**src/rtl/magnetron_sequencer.sv**
```systemverilog
// Microwave cook-cycle sequencer.
// Turns the front-panel presses and the door switch into IDLE/COOK/PAUSE/DONE.
// Counts the cook time down in seconds.
// Duty-cycles the magnetron over a 10-slot (10 s) window by latched power level.
module magnetron_sequencer #(
   parameter int TICKS_PER_SEC = 50000000,
   parameter int TWIDTH        = 13,
   parameter int BEEP_SECS     = 3
) (
   input  logic              clk,
   input  logic              rst,
   input  logic              comecaN,
   input  logic              pareN,
   input  logic              limpaN,
   input  logic              portafechada,
   input  logic [TWIDTH-1:0] tempo_in,
   input  logic [3:0]        potencia,
   output logic              magnetron,
   output logic [TWIDTH-1:0] tempo,
   output logic [1:0]        estado,
   output logic              beep,
   output logic              done
);

   localparam int PW = $clog2(TICKS_PER_SEC);
   localparam int BW = $clog2(BEEP_SECS + 1);
   localparam logic [PW-1:0]     PRESC_MAX  = PW'(TICKS_PER_SEC - 1);
   localparam logic [PW-1:0]     PRESC_ONE  = PW'(1);
   localparam logic [BW-1:0]     BEEP_LAST  = BW'(BEEP_SECS - 1);
   localparam logic [BW-1:0]     BEEP_ONE   = BW'(1);
   localparam logic [TWIDTH-1:0] TEMPO_ONE  = TWIDTH'(1);
   localparam logic [TWIDTH-1:0] TEMPO_ZERO = TWIDTH'(0);

   typedef enum logic [1:0] {
      S_IDLE  = 2'b00,
      S_COOK  = 2'b01,
      S_PAUSE = 2'b10,
      S_DONE  = 2'b11
   } state_t;

   // Power level 0 still cooks a little (one slot); anything above 10 is continuous.
   function automatic logic [3:0] clamp_power(input logic [3:0] p);
      if (p == 4'd0) begin
         return 4'd1;
      end else if (p > 4'd10) begin
         return 4'd10;
      end else begin
         return p;
      end
   endfunction

   state_t            state_q, state_d;
   logic [TWIDTH-1:0] tempo_q, tempo_d;
   logic [PW-1:0]     presc_q, presc_d;
   logic [3:0]        slot_q, slot_d;
   logic [3:0]        pwr_q, pwr_d;
   logic [BW-1:0]     bsec_q, bsec_d;
   logic              comeca_prev_q, pare_prev_q, limpa_prev_q;
   logic              magnetron_q, magnetron_d;
   logic              beep_q, beep_d;
   logic              done_q, done_d;

   logic comeca_s, pare_s, limpa_s, any_press_s, tick_s;

   // A press is a 1->0 transition against the previous sample, so holding never re-triggers.
   assign comeca_s    = comeca_prev_q & ~comecaN;
   assign pare_s      = pare_prev_q & ~pareN;
   assign limpa_s     = limpa_prev_q & ~limpaN;
   assign any_press_s = comeca_s | pare_s | limpa_s;
   assign tick_s      = (presc_q == PRESC_MAX);

   // Next-state logic: limpa > pare > door open > second tick > comeca within each state.
   always_comb begin
      state_d = state_q;
      tempo_d = tempo_q;
      presc_d = presc_q;
      slot_d  = slot_q;
      pwr_d   = pwr_q;
      bsec_d  = bsec_q;
      case (state_q)
         S_IDLE: begin
            if (limpa_s) begin
               tempo_d = TEMPO_ZERO;
            end else if (comeca_s && portafechada && (tempo_in != TEMPO_ZERO)) begin
               tempo_d = tempo_in;
               pwr_d   = clamp_power(potencia);
               presc_d = '0;
               slot_d  = 4'd0;
               state_d = S_COOK;
            end else begin
               state_d = S_IDLE;
            end
         end
         S_COOK: begin
            if (limpa_s) begin
               tempo_d = TEMPO_ZERO;
               state_d = S_IDLE;
            end else if (pare_s || !portafechada) begin
               // Everything holds; the tick on this edge (if any) is dropped.
               state_d = S_PAUSE;
            end else if (tick_s) begin
               presc_d = '0;
               tempo_d = tempo_q - TEMPO_ONE;
               slot_d  = (slot_q == 4'd9) ? 4'd0 : (slot_q + 4'd1);
               if (tempo_q == TEMPO_ONE) begin
                  // Prescaler restarts at 0 and now times the beep.
                  bsec_d  = '0;
                  state_d = S_DONE;
               end else begin
                  state_d = S_COOK;
               end
            end else begin
               presc_d = presc_q + PRESC_ONE;
            end
         end
         S_PAUSE: begin
            if (limpa_s || pare_s) begin
               tempo_d = TEMPO_ZERO;
               state_d = S_IDLE;
            end else if (comeca_s && portafechada) begin
               state_d = S_COOK;
            end else begin
               state_d = S_PAUSE;
            end
         end
         S_DONE: begin
            if (any_press_s) begin
               state_d = S_IDLE;
            end else if (tick_s) begin
               presc_d = '0;
               if (bsec_q == BEEP_LAST) begin
                  state_d = S_IDLE;
               end else begin
                  bsec_d = bsec_q + BEEP_ONE;
               end
            end else begin
               presc_d = presc_q + PRESC_ONE;
            end
         end
         default: begin
            state_d = S_IDLE;
         end
      endcase
      magnetron_d = (state_d == S_COOK) && (slot_d < pwr_d) && portafechada;
      beep_d      = (state_d == S_DONE);
      done_d      = (state_d == S_DONE) && (state_q != S_DONE);
   end

   // State, counters, button history and registered outputs.
   always_ff @(posedge clk) begin
      if (rst) begin
         state_q       <= S_IDLE;
         tempo_q       <= TEMPO_ZERO;
         presc_q       <= '0;
         slot_q        <= 4'd0;
         pwr_q         <= 4'd0;
         bsec_q        <= '0;
         comeca_prev_q <= 1'b1;
         pare_prev_q   <= 1'b1;
         limpa_prev_q  <= 1'b1;
         magnetron_q   <= 1'b0;
         beep_q        <= 1'b0;
         done_q        <= 1'b0;
      end else begin
         state_q       <= state_d;
         tempo_q       <= tempo_d;
         presc_q       <= presc_d;
         slot_q        <= slot_d;
         pwr_q         <= pwr_d;
         bsec_q        <= bsec_d;
         comeca_prev_q <= comecaN;
         pare_prev_q   <= pareN;
         limpa_prev_q  <= limpaN;
         magnetron_q   <= magnetron_d;
         beep_q        <= beep_d;
         done_q        <= done_d;
      end
   end

   assign magnetron = magnetron_q;
   assign tempo     = tempo_q;
   assign estado    = state_q;
   assign beep      = beep_q;
   assign done      = done_q;

endmodule

```
**config.mk**
```make
export PLATFORM = ihp-sg13g2
export DESIGN_NAME = magnetron_sequencer
export DESIGN_NICKNAME = d
export VERILOG_FILES = /design/src/rtl/magnetron_sequencer.sv
export SDC_FILE = /design/constraint.sdc
export NUM_CORES = 1
export LEC_CHECK = 0
export ABC_AREA = 0
export BUFFER_PORTS_ARGS = -buffer_cell sg13g2_buf_2
export CAP_MARGIN = 20
export CORE_MARGIN = 20
export CORE_UTILIZATION = 55
export DETAILED_ROUTE_END_ITERATION = 10
export GPL_ROUTABILITY_DRIVEN = 0
export PLACE_DENSITY = 0.79
export RECOVER_POWER = 25
export SETUP_SLACK_MARGIN = 0.2
export SLEW_MARGIN = 20
export SYNTH_ARGS = -nofsm -noshare
export SYNTH_HDL_FRONTEND = slang
export SYNTH_SLANG_ARGS = --single-unit
export TNS_END_PERCENT = 30
```
**constraint.sdc**
```tcl
create_clock -name clk -period 3.5 [get_ports clk]
set_input_delay 0.35 -clock clk [delete_from_list [all_inputs] [get_ports clk]]
set_output_delay 0.35 -clock clk [all_outputs]
set_load 0.02 [all_outputs]
```
**ihp-sg13g2_excerpts/config.mk**
```make
# From ihp-sg13g2/config.mk (excerpt)
# The design's config.mk overrides what is set with ?=.
export DONT_USE_CELLS += \
sg13g2_lgcp_1 \
sg13g2_sighold \
sg13g2_slgcp_1 \
sg13g2_dfrbp_2
export MIN_ROUTING_LAYER    ?= Metal2
export MAX_ROUTING_LAYER    ?= Metal5
```
**ihp-sg13g2_excerpts/tech.lef**
```lef
# From ihp-sg13g2/lef/sg13g2_tech.lef (excerpt)
LAYER Metal1
  TYPE ROUTING ;
  DIRECTION HORIZONTAL ;
  PITCH 0.42 ;
  WIDTH 0.16 ;
END Metal1
LAYER Metal2
  TYPE ROUTING ;
  DIRECTION VERTICAL ;
  PITCH 0.48 ;
  WIDTH 0.20 ;
END Metal2
LAYER Metal3
  TYPE ROUTING ;
  DIRECTION HORIZONTAL ;
  PITCH 0.42 ;
  WIDTH 0.20 ;
END Metal3
LAYER Metal4
  TYPE ROUTING ;
  DIRECTION VERTICAL ;
  PITCH 0.48 ;
  WIDTH 0.20 ;
END Metal4
LAYER Metal5
  TYPE ROUTING ;
  DIRECTION HORIZONTAL ;
  PITCH 0.42 ;
  WIDTH 0.20 ;
END Metal5
# From ihp-sg13g2/lef/sg13g2_stdcell.lef (excerpt)
SITE CoreSite
  CLASS CORE ;
  SIZE 0.48 BY 3.78 ;
END CoreSite
```
**ihp-sg13g2_excerpts/setRC.tcl**
```tcl
# From ihp-sg13g2/setRC.tcl (excerpt)
# kohm/um and pF/um, for estimates until the routed wires are extracted.
set_layer_rc -layer Metal2 -resistance 2.53519E-03 -capacitance 1.69121E-04
set_layer_rc -layer Metal3 -resistance 1.54329E-03 -capacitance 1.82832E-04
set_layer_rc -layer Metal4 -resistance 6.31424E-04 -capacitance 1.66454E-04
set_layer_rc -layer Metal5 -resistance 6.84051E-04 -capacitance 8.57431E-05
set_wire_rc -signal -resistance 2.07259E-03 -capacitance 1.73072E-04
set_wire_rc -clock -resistance 2.48603E-03 -capacitance 1.44812E-04
```
**ihp-sg13g2_excerpts/cells.lib**
```liberty
/* An excerpt, not the whole library; the values are those that the flow read. It holds, for a
   selection of cell families, the type with the most instances after synthesis. Some cells of the
   worst setup path after layout are included. Delay tables are given for some arcs of that path,
   cut to the rows and columns near its slews and loads. Where several tables fit an arc's edges,
   the slowest sets its delay; tables that set no delay on this path are left out. Other cells,
   attributes and tables are omitted. */
/* ihp-sg13g2/lib/sg13g2_stdcell_typ_1p20V_25C.lib */
library (sg13g2_stdcell_typ_1p20V_25C) {
  delay_model : table_lookup;
  capacitive_load_unit (1,pf);
  leakage_power_unit : "1pW";
  time_unit : "1ns";
  voltage_unit : "1V";
  nom_temperature : 25;
  nom_voltage : 1.2;
  operating_conditions (sg13g2_stdcell_typ_1p20V_25C) {
    process : 1;
    temperature : 25;
    voltage : 1.2;
  }
  lu_table_template (TIMING_DELAY_7x7ds1) {
    variable_1 : input_net_transition;
    variable_2 : total_output_net_capacitance;
  }
  cell (sg13g2_a21oi_1) {
    area : 9.072;
    cell_leakage_power : 114.477;
    pin (Y) {
      direction : "output";
      function : "!((A1*A2)+B1)";
      max_capacitance : 0.3;
    }
    pin (A1) {
      direction : "input";
      capacitance : 0.00301392;
      rise_capacitance : 0.00298592;
      fall_capacitance : 0.00304192;
    }
    pin (A2) {
      direction : "input";
      capacitance : 0.00304949;
      rise_capacitance : 0.00309582;
      fall_capacitance : 0.00300316;
    }
    pin (B1) {
      direction : "input";
      capacitance : 0.00287829;
      rise_capacitance : 0.0029488;
      fall_capacitance : 0.00280779;
    }
  }
  cell (sg13g2_and4_2) {
    area : 16.3296;
    pin (X) {
      direction : "output";
      function : "(A*B*C*D)";
      max_capacitance : 0.6;
      timing () {
        related_pin : "B";
        timing_sense : positive_unate;
        timing_type : combinational;
        cell_rise (TIMING_DELAY_7x7ds1) {
          index_1 ("0.0186, 0.0966");
          index_2 ("0.001, 0.0468, 0.078");
          values ( \
            "0.155848, 0.25536, 0.30266", \
            "0.186775, 0.286222, 0.333966" \
          );
        }
      }
    }
    pin (A) {
      direction : "input";
      capacitance : 0.00237367;
      rise_capacitance : 0.00236495;
      fall_capacitance : 0.0023824;
    }
    pin (B) {
      direction : "input";
      capacitance : 0.00249258;
      rise_capacitance : 0.00253172;
      fall_capacitance : 0.00245345;
    }
    pin (C) {
      direction : "input";
      capacitance : 0.00249039;
      rise_capacitance : 0.00253879;
      fall_capacitance : 0.00244199;
    }
    pin (D) {
      direction : "input";
      capacitance : 0.0024971;
      rise_capacitance : 0.00255491;
      fall_capacitance : 0.00243929;
    }
  }
  cell (sg13g2_dfrbpq_1) {
    area : 48.9888;
    cell_leakage_power : 510.516;
    pin (Q) {
      direction : "output";
      function : "IQ";
      max_capacitance : 0.3;
      timing () {
        related_pin : "CLK";
        timing_sense : non_unate;
        timing_type : rising_edge;
        cell_rise (TIMING_DELAY_7x7ds1) {
          index_1 ("0.0186, 0.0966");
          index_2 ("0.001, 0.0234, 0.039");
          values ( \
            "0.156312, 0.221556, 0.264872", \
            "0.193883, 0.259702, 0.303134" \
          );
        }
      }
    }
    pin (CLK) {
      direction : "input";
      capacitance : 0.00276968;
      rise_capacitance : 0.00296935;
      fall_capacitance : 0.00253673;
    }
    pin (D) {
      direction : "input";
      capacitance : 0.00141962;
      rise_capacitance : 0.00140953;
      fall_capacitance : 0.00142972;
    }
    pin (RESET_B) {
      direction : "input";
      capacitance : 0.00508666;
      rise_capacitance : 0.00509659;
      fall_capacitance : 0.00507838;
    }
    ff (IQ,IQN) {
      clear : "RESET_B'";
      clocked_on : "CLK";
      next_state : "D";
    }
  }
  cell (sg13g2_nand2_1) {
    area : 7.2576;
    cell_leakage_power : 81.2456;
    pin (Y) {
      direction : "output";
      function : "!(A*B)";
      max_capacitance : 0.3;
    }
    pin (A) {
      direction : "input";
      capacitance : 0.00288593;
      rise_capacitance : 0.00292764;
      fall_capacitance : 0.00284422;
    }
    pin (B) {
      direction : "input";
      capacitance : 0.00297812;
      rise_capacitance : 0.00309603;
      fall_capacitance : 0.0028602;
    }
  }
  cell (sg13g2_nand3_1) {
    area : 9.072;
    pin (Y) {
      direction : "output";
      function : "!(A*B*C)";
      max_capacitance : 0.3;
      timing () {
        related_pin : "C";
        timing_sense : negative_unate;
        timing_type : combinational;
        cell_fall (TIMING_DELAY_7x7ds1) {
          index_1 ("0.0186, 0.0966");
          index_2 ("0.001, 0.0234");
          values ( \
            "0.0571511, 0.192513", \
            "0.0828929, 0.223763" \
          );
        }
      }
    }
    pin (A) {
      direction : "input";
      capacitance : 0.00287977;
      rise_capacitance : 0.00291574;
      fall_capacitance : 0.0028438;
    }
    pin (B) {
      direction : "input";
      capacitance : 0.00300949;
      rise_capacitance : 0.00311491;
      fall_capacitance : 0.00290407;
    }
    pin (C) {
      direction : "input";
      capacitance : 0.00297917;
      rise_capacitance : 0.00310025;
      fall_capacitance : 0.00285809;
    }
  }
  cell (sg13g2_nor2_1) {
    area : 7.2576;
    cell_leakage_power : 82.9235;
    pin (Y) {
      direction : "output";
      function : "!(A+B)";
      max_capacitance : 0.3;
    }
    pin (A) {
      direction : "input";
      capacitance : 0.00304068;
      rise_capacitance : 0.00301218;
      fall_capacitance : 0.00306918;
    }
    pin (B) {
      direction : "input";
      capacitance : 0.00291906;
      rise_capacitance : 0.00299277;
      fall_capacitance : 0.00284534;
    }
  }
  cell (sg13g2_nor2_2) {
    area : 10.8864;
    pin (Y) {
      direction : "output";
      function : "!(A+B)";
      max_capacitance : 0.3;
      timing () {
        related_pin : "B";
        timing_sense : negative_unate;
        timing_type : combinational;
        cell_rise (TIMING_DELAY_7x7ds1) {
          index_1 ("0.0186, 0.0966");
          index_2 ("0.001, 0.0234");
          values ( \
            "0.0310609, 0.0993172", \
            "0.0515849, 0.133242" \
          );
        }
      }
    }
    pin (A) {
      direction : "input";
      capacitance : 0.00580332;
      rise_capacitance : 0.0057576;
      fall_capacitance : 0.00584904;
    }
    pin (B) {
      direction : "input";
      capacitance : 0.00560432;
      rise_capacitance : 0.00575112;
      fall_capacitance : 0.00545751;
    }
  }
  cell (sg13g2_o21ai_1) {
    area : 9.072;
    cell_leakage_power : 126.64;
    pin (Y) {
      direction : "output";
      function : "!((A1+A2)*B1)";
      max_capacitance : 0.3;
    }
    pin (A1) {
      direction : "input";
      capacitance : 0.00337155;
      rise_capacitance : 0.00346418;
      fall_capacitance : 0.00327892;
    }
    pin (A2) {
      direction : "input";
      capacitance : 0.0033406;
      rise_capacitance : 0.00352754;
      fall_capacitance : 0.00315366;
    }
    pin (B1) {
      direction : "input";
      capacitance : 0.00320963;
      rise_capacitance : 0.00329962;
      fall_capacitance : 0.00311964;
    }
  }
  cell (sg13g2_xor2_1) {
    area : 14.5152;
    pin (X) {
      direction : "output";
      function : "(A^B)";
      max_capacitance : 0.3;
      timing () {
        related_pin : "B";
        timing_sense : positive_unate;
        timing_type : combinational;
        when : "!A";
        cell_fall (TIMING_DELAY_7x7ds1) {
          index_1 ("0.0186, 0.0966, 0.174");
          index_2 ("0.001, 0.0234");
          values ( \
            "0.0809645, 0.141876", \
            "0.112178, 0.174534", \
            "0.133433, 0.197358" \
          );
        }
      }
    }
    pin (A) {
      direction : "input";
      capacitance : 0.00574527;
      rise_capacitance : 0.00581365;
      fall_capacitance : 0.00567688;
    }
    pin (B) {
      direction : "input";
      capacitance : 0.00513561;
      rise_capacitance : 0.00521677;
      fall_capacitance : 0.00505445;
    }
  }
}
```
# Use of the excerpt's cells after synthesis
# synth_cell_usage
cell_type	n	area_um2
dfrbpq_1	57	2792.4
nor2_1	55	399.2
o21ai_1	25	226.8
nand2_1	24	174.2
a21oi_1	22	199.6
xor2_1	20	290.3
nand3_1	14	127.0
and4_2	2	32.7
nor2_2	1	10.9
types not in the excerpt (23)	168	1779.6
all cells	388	6032.5

# Slew, load and delay along the final worst setup path
# With extracted wires. A load is pins plus wire; the timer also models wire resistance, so a delay can differ from the table's value at that load.
# layout_launch
path_kind	flip-flop to flip-flop
launch_clk_at_ns	0.3260
# layout_path_arcs
cell_type	arc	edges	input_wire_delay_ns	in_slew_ns	fanout	output_load_pF	arc_delay_ns	t_out_ns
dfrbpq_1	CLK->Q	rise->rise	0.0000	0.0313	6	0.0239	0.2290	0.5549
nand2_1	A->Y	rise->fall	0.0004	0.1031	4	0.0215	0.1584	0.7138
or4_1	D->X	fall->fall	0.0003	0.1427	1	0.0044	0.1942	0.9083
a221oi_1	A2->Y	fall->rise	0.0000	0.0466	6	0.0275	0.3651	1.2734
and3_2	A->X	rise->rise	0.0006	0.3946	5	0.0228	0.2744	1.5484
and4_2	B->X	rise->rise	0.0003	0.0798	4	0.0210	0.2233	1.7720
and4_2	D->X	rise->rise	0.0004	0.0752	4	0.0194	0.2287	2.0010
nand3_1	C->Y	rise->fall	0.0002	0.0721	1	0.0070	0.1119	2.1130
xor2_1	B->X	fall->fall	0.0001	0.0863	1	0.0065	0.1234	2.2365
nor2_2	B->Y	fall->rise	0.0000	0.0665	1	0.0023	0.0482	2.2847
# layout_path_end
arrival_ns	2.2848
t_required_ns	3.7107
path_slack_ns	1.4259

==> metrics.log <==
[metrics] reported max-cap violation count: 0
[metrics] Int Power: between 1000 and 1500 uW
[metrics] largest net degree at the start of global routing: 17
[metrics] antenna violations before repair: 0
[metrics] endpoint class of the critical path: register
[metrics] worst path arrival time: approximately 2300 ps
[metrics] Max rail drop VDD: roughly 0.0034 V
[metrics] global-route congestion overflow total: 0
[metrics] count of vias placed by the detailed router: between 3000 and 4000
[metrics] clock transition at the register clock pins on the worst setup and hold paths after CTS: around 30 ps
[metrics] io pins: 41
[metrics] DIE WIDTH: between 100 and 150 um
[metrics] terminating pin of the worst hold path: limpa_prev_q
[metrics] clk buf depth: 2
[metrics] H-tree depth: 4
[metrics] Net Sw Power: 302.6 uW
[metrics] GR Util All Layers: 0.07557
[metrics] max-fanout violation count: 1
[metrics] Root Buffer Master: buf_4
[metrics] sequential share of power: 0.570
[metrics] reg-to-reg critical path startpoint: estado[1]
[metrics] final hold vios: 0
[metrics] Crit Path Class: reg2reg
[metrics] effective utilization at floorplan: 0.5893
[metrics] Detail Route Antenna Nets: 0
[metrics] count of routing violations after the opening detailed-route iteration: 203
[metrics] P_leak: approximately 0.22 uW
[metrics] number of distinct library cells after synthesis: 32
[metrics] standard-cell rows: 26
[metrics] setup repair after global routing missed its margin: false
[metrics] full die area: around 21000 um2
[metrics] failing checks: fanout limit
[metrics] highest fanout seen on the critical path: 6
[metrics] required time at the endpoint of the critical path: about 3700 ps
[metrics] post-route minimum period: slightly above 2000 ps
[metrics] Tapcells: 0
[metrics] post-synth top area cell: dfrbpq_1
[metrics] worst reg-to-reg setup slack: roughly 1400 ps
[metrics] Critical Path Source Type: register
[metrics] share of the clock period used by the worst path: 0.5926
[metrics] total of endpoints with negative setup slack in the final report: 0
[metrics] top cell types by occurrence after synthesis: dfrbpq_1, nor2_1, o21ai_1, nand2_1, a21oi_1
[metrics] Min-Delay Path Depth: 2
[metrics] portion of synthesized cell area occupied by the leading cell type: 0.4629
[metrics] outcome: finished with violations
[metrics] global-route wire length before repair: 18.26 mm
[metrics] ant diodes: 0
[metrics] Max Freq: 482.1 MHz
[metrics] vertical die dimension: approximately 140 um
[metrics] netlist area before placement: just over 6000 um2
[metrics] quantity of gates resized following cts: 0
[metrics] headroom to the max-slew limit: 0.8426
[metrics] post-layout total power: around 1600 uW
[metrics] vias in the first global route: 3007
[metrics] critical path's largest stage delay: ~370 ps
[metrics] Bufs and invs on worst path: 0
[metrics] FF/Latch Area: 2792 um2
[metrics] Routed WL per cell: between 20 and 25 um
[metrics] IO buf count: 40
[metrics] average cell area after synthesis: ~16 um2
[metrics] hold-fix buffer count after cts: 0
[metrics] routed vias/inst: between 5 and 6
[metrics] switching share of power: 0.1878
[metrics] maximum clock skew at final layout: around 4.7 ps
[metrics] cell type group with the largest total delay on the critical path: simple AND/OR/NAND/NOR gates
[metrics] post-detailed-route DRC marker count: 0
[metrics] logic depth of the worst register-to-register path: 9
[metrics] Detail Placement HPWL: ~8.7 mm
[metrics] cells after synthesis: 388
[metrics] dominant cell type by count on the critical path: and4_2
[metrics] post-synthesis register bit count: 57
[metrics] final total negative setup slack: 0 ps
[metrics] number of buffers inserted by post-CTS setup repair: 0
[metrics] share of layout cells above drive strength 1: 0.09037
[metrics] FILL cells: around 500
[metrics] count leader, synth: dfrbpq_1
[metrics] worst hold-check path type: in2reg
[metrics] Seq/Total Area, Yosys: 0.4629
[metrics] number of slew-limit violations in the final report: 0
[metrics] insertion delay to the later sink of the worst-skew pair: between 300 and 400 ps
[metrics] layout net count: approximately 530
[metrics] capture instance of the worst register-to-register path: presc_q[25]
[metrics] number of warnings reported in the yosys synthesis log: 1
[metrics] total routed wirelength: approximately 11 mm
[metrics] part of the power in combinational logic: 0.092
[metrics] area of the multi-input gates: a little over 3000 um2
[metrics] clock share of power: 0.339
[metrics] cell chain of the critical path: nand2_1, or4_1, a221oi_1, and3_2, and4_2, and4_2, nand3_1, xor2_1, nor2_2
[metrics] Primary FF master, synth: dfrbpq_1
[metrics] area growth from synthesis to final layout: 18.98%
[metrics] total clock sinks: 57
[metrics] min-delay src: limpaN
[metrics] number of buffers created by CTS: 17
[metrics] Std-Cell Core Area: 10240 um2
[metrics] Cell Pwr Density: around 220 nW/um2
[metrics] worst slew pin tran: between 300 and 400 ps
[metrics] TritonRoute pass-1 iters: 4
[metrics] library cell contributing the largest single delay on the critical path: a221oi_1
[metrics] TritonCTS clock tree: built
[metrics] top post-synthesis cells by area: dfrbpq_1, nor2_1, xor2_1, o21ai_1, a21oi_1
-- metrics by stage --
stage	hold WS (ps)	cells	setup slack [ps]	utilization	instance area (um2)
finish	211.4	509	1426	0.7012	7178
global route	193.4	509	1228	0.7012	7178
CTS	197.1	509	1380	0.7040	7207
detailed placement	321.0	485	1288	0.6620	6777
global placement	299.9	485	1344	0.6620	6777
floorplan	282.0	444	1560	-	6439
-- registers in the layout (all words and copies together) (netlist names), 2 cells and up --
register,cells
bsec_q,2
presc_q,26
estado,2
tempo,13
pwr_q,4
slot_q,4
-- area by class of cell --
cell class	count	area share
multi-input cells	307	0.4249
flip-flops and latches	57	0.3890
repair buffers	55	0.06168
tie cells	57	0.05763
clock buffers	17	0.05460
inverters	9	0.006825
clock inverters	7	0.005308
-- cell families after synthesis --
kind of cell,count (synthesis),share of synthesized area
flip-flops,57,0.4629
other,1,0.001203
AO/OA/AOI/OAI,66,0.1097
buffers and inverters,23,0.03038
AND/OR/NAND/NOR,210,0.3188
XOR/XNOR,27,0.06497
multiplexers,4,0.01203
-- worst max path at each step --
| stage | depth (start not counted) | startpoint | end |
|---|---|---|---|
| after detailed placement | 10 | pareN | presc_q[25] |
| final | 9 | estado[1] | presc_q[25] |
| after global routing | 9 | estado[1] | magnetron |
| after global placement | 10 | pareN | presc_q[25] |
| after CTS | 9 | estado[1] | presc_q[25] |
| after floorplan | 10 | limpaN | presc_q[25] |
-- layout by cell type, fill, tap and decap left out, drive strengths merged, types with 9 or more instances in the layout --
cell | netlist | routed
tiehi | 1 | 57
xor2 | 20 | 20
nor4 | 12 | 12
a21oi | 22 | 22
nor2 | 56 | 56
nor2b | 11 | 11
a22oi | 9 | 9
nand4 | 11 | 11
nand2 | 24 | 24
or2 | 16 | 16
o21ai | 25 | 25
nor3 | 15 | 15
nand3 | 14 | 14
and2 | 19 | 19
and4 | 10 | 10
buf | 14 | 72
inv | 9 | 16
dfrbpq | 57 | 57
-- per-layer routing --
| layer | GRT usage | wire [um] | vias to the layer above |
|---|---|---|---|
| Metal5 | 0 | 25 | - |
| Metal1 | - | - | 1586 |
| Metal4 | 0 | 392 | 4 |
| Metal2 | 0.2019 | 6084 | 1345 |
| Metal3 | 0.1115 | 4793 | 77 |
-- power groups by stage --
| stage | clock (uW) | sequential, uW | combinational, uW |
|---|---|---|---|
| floorplan | 0 | 930 | 97.0 |
| global placement | 0 | 926 | 144 |
| detailed placement | 0 | 927 | 147 |
| CTS | 556 | 918 | 147 |
| global route | 585 | 920 | 164 |
| finish | 546 | 918 | 147 |
(Power assumes the default switching activity.)
